--- src/rtl/adsr_pkg.sv ---
// Shared types and constants for the ADSR envelope generator.
package adsr_pkg;

  localparam logic [31:0] ENV_MAX = 32'hFFFF_FFFF;

  typedef enum logic [2:0] {
    ST_IDLE,
    ST_ATTACK,
    ST_DECAY,
    ST_SUSTAIN,
    ST_RELEASE
  } adsr_state_t;

endpackage

--- src/rtl/env_vca.sv ---
// Two-stage VCA: registers sample/level, then scales the sample by level / 2^32.
import adsr_pkg::*;

module env_vca (
  input  logic        clk_in,
  input  logic        rst_n_in,
  input  logic [31:0] sample,
  input  logic        valid,
  input  logic [31:0] level,
  output logic [31:0] amp_out,
  output logic        valid_out
);

  logic [31:0]        s1_sample;
  logic [31:0]        s1_level;
  logic               s1_valid;
  logic signed [64:0] sample_ext;
  logic signed [64:0] level_ext;
  logic signed [64:0] prod;
  logic               prod_unused;

  // Level is unsigned, so it is zero-extended before the signed multiply.
  assign sample_ext  = {{33{s1_sample[31]}}, s1_sample};
  assign level_ext   = {33'd0, s1_level};
  assign prod        = sample_ext * level_ext;
  assign prod_unused = ^{prod[64], prod[31:0]};

  always_ff @(posedge clk_in or negedge rst_n_in) begin
    if (!rst_n_in) begin
      s1_sample <= '0;
      s1_level  <= '0;
      s1_valid  <= 1'b0;
      amp_out   <= '0;
      valid_out <= 1'b0;
    end else begin
      s1_valid  <= valid;
      valid_out <= s1_valid;
      if (valid) begin
        s1_sample <= sample;
        s1_level  <= level;
      end
      if (s1_valid) begin
        amp_out <= prod[63:32];
      end
    end
  end

endmodule

--- src/rtl/envelope_adsr.sv ---
// ADSR envelope generator advanced on the oscillator sample tick, feeding a VCA.
//   state      | meaning
//   ST_IDLE    | no note, level held at 0
//   ST_ATTACK  | level rising by attack rate, saturating at ENV_MAX
//   ST_DECAY   | level falling by decay rate toward sustain
//   ST_SUSTAIN | level follows sustain_level_in
//   ST_RELEASE | level falling by release rate toward 0
import adsr_pkg::*;

module envelope_adsr (
  input  logic        clk_in,
  input  logic        rst_n_in,
  input  logic        step_in,
  input  logic        gate_in,
  input  logic [31:0] attack_rate_in,
  input  logic [31:0] decay_rate_in,
  input  logic [31:0] sustain_level_in,
  input  logic [31:0] release_rate_in,
  input  logic [31:0] sample_in,
  input  logic        sample_valid_in,
  output logic [31:0] amp_out,
  output logic        valid_out,
  output logic [31:0] level_out,
  output logic        active_out
);

  adsr_state_t state, state_nxt;
  logic [31:0] level, level_nxt;
  logic        gate_prev, gate_prev_nxt;
  logic        gate_rise, gate_fall;
  logic [32:0] att_sum, dec_diff, rel_diff;

  assign gate_rise = gate_in & ~gate_prev;
  assign gate_fall = ~gate_in & gate_prev;

  // Bit 32 catches attack overflow and decay/release underflow.
  assign att_sum  = {1'b0, level} + {1'b0, attack_rate_in};
  assign dec_diff = {1'b0, level} - {1'b0, decay_rate_in};
  assign rel_diff = {1'b0, level} - {1'b0, release_rate_in};

  always_ff @(posedge clk_in or negedge rst_n_in) begin
    if (!rst_n_in) begin
      state     <= ST_IDLE;
      level     <= '0;
      gate_prev <= 1'b0;
    end else begin
      state     <= state_nxt;
      level     <= level_nxt;
      gate_prev <= gate_prev_nxt;
    end
  end

  always_comb begin
    state_nxt     = state;
    level_nxt     = level;
    gate_prev_nxt = gate_prev;
    if (step_in) begin
      gate_prev_nxt = gate_in;
      if (gate_rise) begin
        state_nxt = ST_ATTACK;
      end else if (gate_fall && (state inside {ST_ATTACK, ST_DECAY, ST_SUSTAIN})) begin
        state_nxt = ST_RELEASE;
      end else begin
        case (state)
          ST_IDLE: level_nxt = '0;
          ST_ATTACK: begin
            if (att_sum >= {1'b0, ENV_MAX}) begin
              level_nxt = ENV_MAX;
              state_nxt = ST_DECAY;
            end else begin
              level_nxt = att_sum[31:0];
            end
          end
          ST_DECAY: begin
            if (dec_diff[32] || (dec_diff[31:0] <= sustain_level_in)) begin
              level_nxt = sustain_level_in;
              state_nxt = ST_SUSTAIN;
            end else begin
              level_nxt = dec_diff[31:0];
            end
          end
          ST_SUSTAIN: level_nxt = sustain_level_in;
          ST_RELEASE: begin
            if (rel_diff[32] || (rel_diff[31:0] == 32'd0)) begin
              level_nxt = '0;
              state_nxt = ST_IDLE;
            end else begin
              level_nxt = rel_diff[31:0];
            end
          end
          default: begin
            level_nxt = '0;
            state_nxt = ST_IDLE;
          end
        endcase
      end
    end
  end

  assign level_out  = level;
  assign active_out = (state != ST_IDLE);

  env_vca u_vca (
    .clk_in    (clk_in),
    .rst_n_in  (rst_n_in),
    .sample    (sample_in),
    .valid     (sample_valid_in),
    .level     (level),
    .amp_out   (amp_out),
    .valid_out (valid_out)
  );

endmodule

--- config.mk ---
export PLATFORM = ihp-sg13g2
export DESIGN_NAME = envelope_adsr
export DESIGN_NICKNAME = d
export VERILOG_FILES = /design/src/rtl/adsr_pkg.sv /design/src/rtl/env_vca.sv /design/src/rtl/envelope_adsr.sv
export SDC_FILE = /design/constraint.sdc
export NUM_CORES = 2
export LEC_CHECK = 0
export BUFFER_PORTS_ARGS = -buffer_cell sg13g2_buf_2
export CAP_MARGIN = 0
export CORE_UTILIZATION = 68
export CTS_CLUSTER_DIAMETER = 80
export DETAILED_ROUTE_END_ITERATION = 6
export GPL_ROUTABILITY_DRIVEN = 0
export HOLD_SLACK_MARGIN = 0.08
export PLACE_DENSITY = 0.85
export SLEW_MARGIN = 20
export SYNTH_ARGS = -nofsm -noshare
export SYNTH_HDL_FRONTEND = slang
export SYNTH_SLANG_ARGS = --single-unit
--- constraint.sdc ---
create_clock -name clk_in -period 5.7 [get_ports clk_in]
set_clock_uncertainty 0.2 [all_clocks]
set_input_delay 0.285 -clock clk_in [delete_from_list [all_inputs] [get_ports clk_in]]
set_output_delay 0.285 -clock clk_in [all_outputs]
set_load 0.01 [all_outputs]
# Word-level counts from Yosys, hierarchy flattened
# Cells that the tools add are included.
# W data, S select, Z words.
totals:
  register_bits: 134
  out_inout_bits: 66
classes:
  reduce_logical: 10
  magnitude_cmp: 2
  eq_ne: 8
  n_mux: 10
  mul: 1
  bitwise: 6
  add_sub_neg: 3
op_table:
  columns: ["operator", "count"]
  rows:
  - ["$pmux W32 S4", 1]
  - ["$mux W32", 3]
  - ["$sub A32 B32 Y33", 2]
  - ["$mul A32 B33 Y64", 1]
  - ["$add A32 B32 Y33", 1]
  - ["$ge A33 B32 Y1 const B", 1]
  - ["$le A32 B32 Y1", 1]
  - ["$logic_not A32 Y1", 1]
  - ["$mux W3", 5]
  - ["$pmux W3 S4", 1]
  - ["$ne A4 B2 Y1 const B", 2]
  - ["$eq A3 B2 Y1 const B", 2]
  - ["$reduce_bool A3 Y1", 2]
  - ["$reduce_and A5 Y1", 1]
  - ["$ne A4 B4 Y1 const B", 1]
  - ["$not A1 Y1", 4]
  - ["$eq A3 B1 Y1 const B", 1]
  - ["$eq A3 B3 Y1 const B", 1]
  - ["$logic_not A3 Y1", 1]
  - ["$ne A3 B1 Y1 const B", 1]
  - ["$reduce_and A3 Y1", 1]
  - ["$and A1 B1 Y1", 2]
  - ["$logic_or A1 B1 Y1", 2]
  - ["$reduce_or A2 Y1", 1]
  - ["$logic_and A1 B1 Y1", 1]

# Longest topological paths before layout
depth:
  ltp_word: 7
  depth_mapped: 45
  mapped_depth_nobuf: 32

# Cells and area by module
# Synthesis repeated with hierarchy kept, for this count alone.
hier_totals:
  hier_cells: 10423
  area_unflattened_um2: 115718.1
by_module_without_submodules:
  columns: ["mod", "cells_each", "seq_area_each_um2", "n_inst", "area_per_inst_um2"]
  rows:
  - ["env_vca", 8472, 4800.9, 1, 94839.6]
  - ["envelope_adsr", 1951, 1763.6, 1, 20878.5]

# Worst setup path after synthesis
# No wires, ideal clock.
synth_timing:
  path_kind: "reg-to-reg"
  from: "reg u_vca.s1_level[7]"
  to: "reg u_vca.amp_out[30]"
  path_slack_ps: 904
  setup_ps: 118
  path_stages_with_launch: 43
  period_less_slack_ps: 4796
  required_ps: 5382
  arrival_time_ps: 4478
  cell_sequence: "dfrbpq_1 > buf_8 > buf_16 > buf_8 > buf_8 > buf_8 > nand2_1 > xor2_1 > xor2_1 > nor3_1 > nor4_1 > xnor2_1 > buf_4 > mux2_1 > buf_2 > and4_1 > o21ai_1 > and4_1 > [7 not listed] > nor4_1 > nor2b_1 > o21ai_1 > buf_2 > nand2_2 > a221oi_1 > buf_2 > o21ai_1 > a221oi_1 > buf_2 > o21ai_1 > a21oi_2 > nor2_2 > o21ai_1 > a21oi_2 > o21ai_1 > xnor2_1 > mux2_1"
synth_via:
  elab_chain_cells: 1
synth_lines:
  columns: ["element", "line", "source"]
  rows:
  - ["from (decl)", "env_vca.sv:15", "logic [31:0] s1_level;"]
  - ["from (signal assigned)", "env_vca.sv:40", "s1_level <= level;"]
  - ["$mul A32 B33 Y64", "env_vca.sv:25", "assign prod = sample_ext * level_ext;"]
  - ["to (signal assigned)", "env_vca.sv:43", "amp_out <= prod[63:32];"]
  - ["to (decl)", "env_vca.sv:10", "output logic [31:0] amp_out,"]
# Every way passes these cells.
# A chain may end at the register's enable or synchronous reset.

# Worst setup path in the final report
layout_timing:
  from: "reg u_vca.s1_sample[22]"
  to: "reg u_vca.amp_out[30]"
layout_via:
  elab_chain_cells: 1
layout_lines:
  columns: ["element", "line", "source"]
  rows:
  - ["from (decl)", "env_vca.sv:14", "logic [31:0] s1_sample;"]
  - ["from (signal assigned)", "env_vca.sv:39", "s1_sample <= sample;"]
  - ["$mul A32 B33 Y64", "env_vca.sv:25", null]
# Every way passes these cells.

==> out/metrics.yaml <==
via_per_inst: 6.941
synthTopCellsByArea: "xnor2_1 (20%), nand2_1 (11%), o21ai_1 (8.2%), xor2_1 (7.4%), dfrbpq_1 (6.1%)"
wl_microns: 293200
dp_hpwl_microns: 222200
min_from: "u_vca.amp_out[16]"
seq_area_sq_mm: 0.006644
synth-seq-cells: 134
n_fill_cell: 7153
mostFrequentLayoutCells: "nand2_1 (1596), xnor2_1 (1462), buf_1 (1247)"
cts_tree: "built"
pre_cts_slack_ns: -0.2939
htree_levels: 5
hold_depth: 2
r2r_end: "u_vca.amp_out[30]"
synthCells: 9816
taps: 0
die_h_microns: 433.9
synth_area_leader_cell: "xnor2_1"
ys_warn_count: 1
multi_input_area_sq_mm: 0.08712
cts-root-buf: "buf_16"
synth_ff_type: "dfrbpq_1"
cp_slowest_cell: "dfrbpq_1"
r2r_cells: 41
slew_headroom_pct: 78.69
worst_pin_slew_ns: 0.5344
diodes: 0
clk_latency_ns: 0.38
grt_pass1_vias: 63112
postLayoutCoreUtil_pct: 73.15
final_nets: 10851
critPathArrivalTime_ns: 6.03
start_kind: "flop"
max_freq_ghz: 0.1660
finalMaxSlewViolations: 0
drtIter0Drc: 8513
cts.path.max_buffers: 3
max_cap_viol_count: 0
crit_required_ns: 5.70
numPlacedInstances: 10109
setup_viol: 19
hold_viol: 0
yosysSeqAreaShare_pct: 6.067
grt_first_pass_wirelength_microns: 421800
path_clk_slew_ns: 0.03
drc: 1
antenna_left: 0
start_util_pct: 68.44
cts_sinks: 134
whs_endpoint: "u_vca.amp_out[16]"
status: "complete, but fails checks"
syn_area_sq_mm: 0.1082
rsz0062_at_grt: "true"
drv_fanout: 1
crit_fanout: 8
crit_buf_inv: 10
endpoint_kind: "flop"
overflow: 0
regToRegSetupSlack_ns: -0.32
worst_slack_ns: -0.3231
ys_types: 37
finalCritPeriodShare_pct: 105.7
instances_no_fill: 10690
max_stage_delay_ns: 0.32
area_growth_pct: 6.881
coreArea_sq_mm: 0.1581
synth_fp_nets: 9981
hold_ws_ns: 0.08627
min_path_type: "reg2reg"
die_area_sq_mm: 0.1883
drive_gt1_share_pct: 8.793
period_minus_slack_ns: 6.023
grt_usage_pct: 18.27
synth_top_cell_area_share_pct: 19.61
port_buffers: 230
crit_type: "reg2reg"
synth.avg_cell_area_sq_um: 11.02
crit_family: "compound AO/OA/AOI/OAI gates"
vias: 74195
mostFrequentLayoutCell: "nand2_1"
antenna_found_initial: 2
die_x_microns: 433.9
ios: 231
grt_max_degree: 17
cpMostUsedCell: "o21ai_1"
cts_buffers: 49
placementRows: 105
rr_startpoint: "u_vca.s1_sample[22]"
dr.pass1.iters: 7
violations: "DRC, fanout limit, setup timing"
routedWlPerCell_microns: 27.43
==> registers in the layout (all words and copies together), names as in the netlist <==
| register | cells |
|---|---|
| gate_prev | 1 |
| level_out | 32 |
| state | 3 |
| u_vca.amp_out | 32 |
| u_vca.s1_level | 32 |
| u_vca.s1_sample | 32 |
| u_vca.s1_valid | 1 |
| u_vca.valid_out | 1 |
==> worst min-delay path: cells and delay by family, from the launching register on <==
family             cells  cell delay (ns)
AOI/OAI and AO/OA      1             0.04
and+or+nand+nor        1             0.04
DFF                    1             0.17
==> cell type report <==
cell class / count / share of cell area, %
Timing Repair Buffer: 2011 / 15.85
Inverter: 241 / 1.137
Clock buffer: 49 / 1.922
Sequential cell: 134 / 5.745
Multi-Input combinational cell: 8249 / 75.32
Clock inverter: 6 / 0.02824
==> cell usage after synthesis (56+ instances only) <==
cell type  instances
nand3_1          183
a221oi_1         108
nand4_1          259
and3_1            84
dfrbpq_1         134
buf_8            225
nor2_1           593
xnor2_1         1462
buf_4            122
a21o_1           220
inv_1            240
buf_1            641
or2_1            214
a21oi_1          533
and2_1           262
o21ai_1          976
buf_2            197
nand2b_1         234
mux2_1           127
xor2_1           555
nand2_1         1625
nor2b_1          159
or3_1             56
a22oi_1          296
nor3_1           135
==> metal layers <==
metal   global-route usage, %  up-vias  wire length [microns]
Metal1                      -    34095                      -
Metal2                  44.75    33034                 126900
Metal3                  26.04     6814                 112700
Metal4                  4.385      252                  51910
Metal5                 0.1152        -                   1729
==> repair_timing <==
item | 4_1_cts | 5_1_grt
hold endpoints to repair | 66 | 15
endpoints found under the setup margin | 6 | 52
pin swaps | 202 | 363
resized for setup | 143 | 213
hold buffers | 63 | 17
setup buffers | 185 | 263
==> worst max path at each step <==
stage / startpoint / to / cells after the start
2_1_floorplan: u_vca.s1_level[7] / u_vca.amp_out[30] / 42
3_3_place_gp: u_vca.s1_level[7] / u_vca.amp_out[30] / 38
3_5_place_dp: u_vca.s1_level[7] / u_vca.amp_out[28] / 38
4_1_cts: u_vca.s1_level[13] / u_vca.amp_out[30] / 38
5_1_grt: u_vca.s1_level[11] / u_vca.amp_out[30] / 46
6_report: u_vca.s1_sample[22] / u_vca.amp_out[30] / 41
==> kinds of logic (layout without fill, tap and decap cells) <==
family,count (synthesis),count (layout),synth area share (%)
AND/OR/NAND/NOR,3962,3962,30.96
buffers and inverters,1433,2307,14.00
AO/OA/AOI/OAI,2143,2143,19.78
multiplexers,127,127,2.130
XOR/XNOR,2017,2017,27.06
flip-flops,134,134,6.067
==> through the flow <==
step | cell area, sq um | setup TNS [ns]
after floorplan | 108200 | 0
after global placement | 107300 | -0.4158
after detailed placement | 107300 | -1.254
after CTS | 112500 | 0
after global routing | 115700 | -12.05
final | 115700 | -1.799
Power is left out: the tool's default activity adds up to more than one toggle a clock period on the data nets, which glitch-free logic cannot reach.
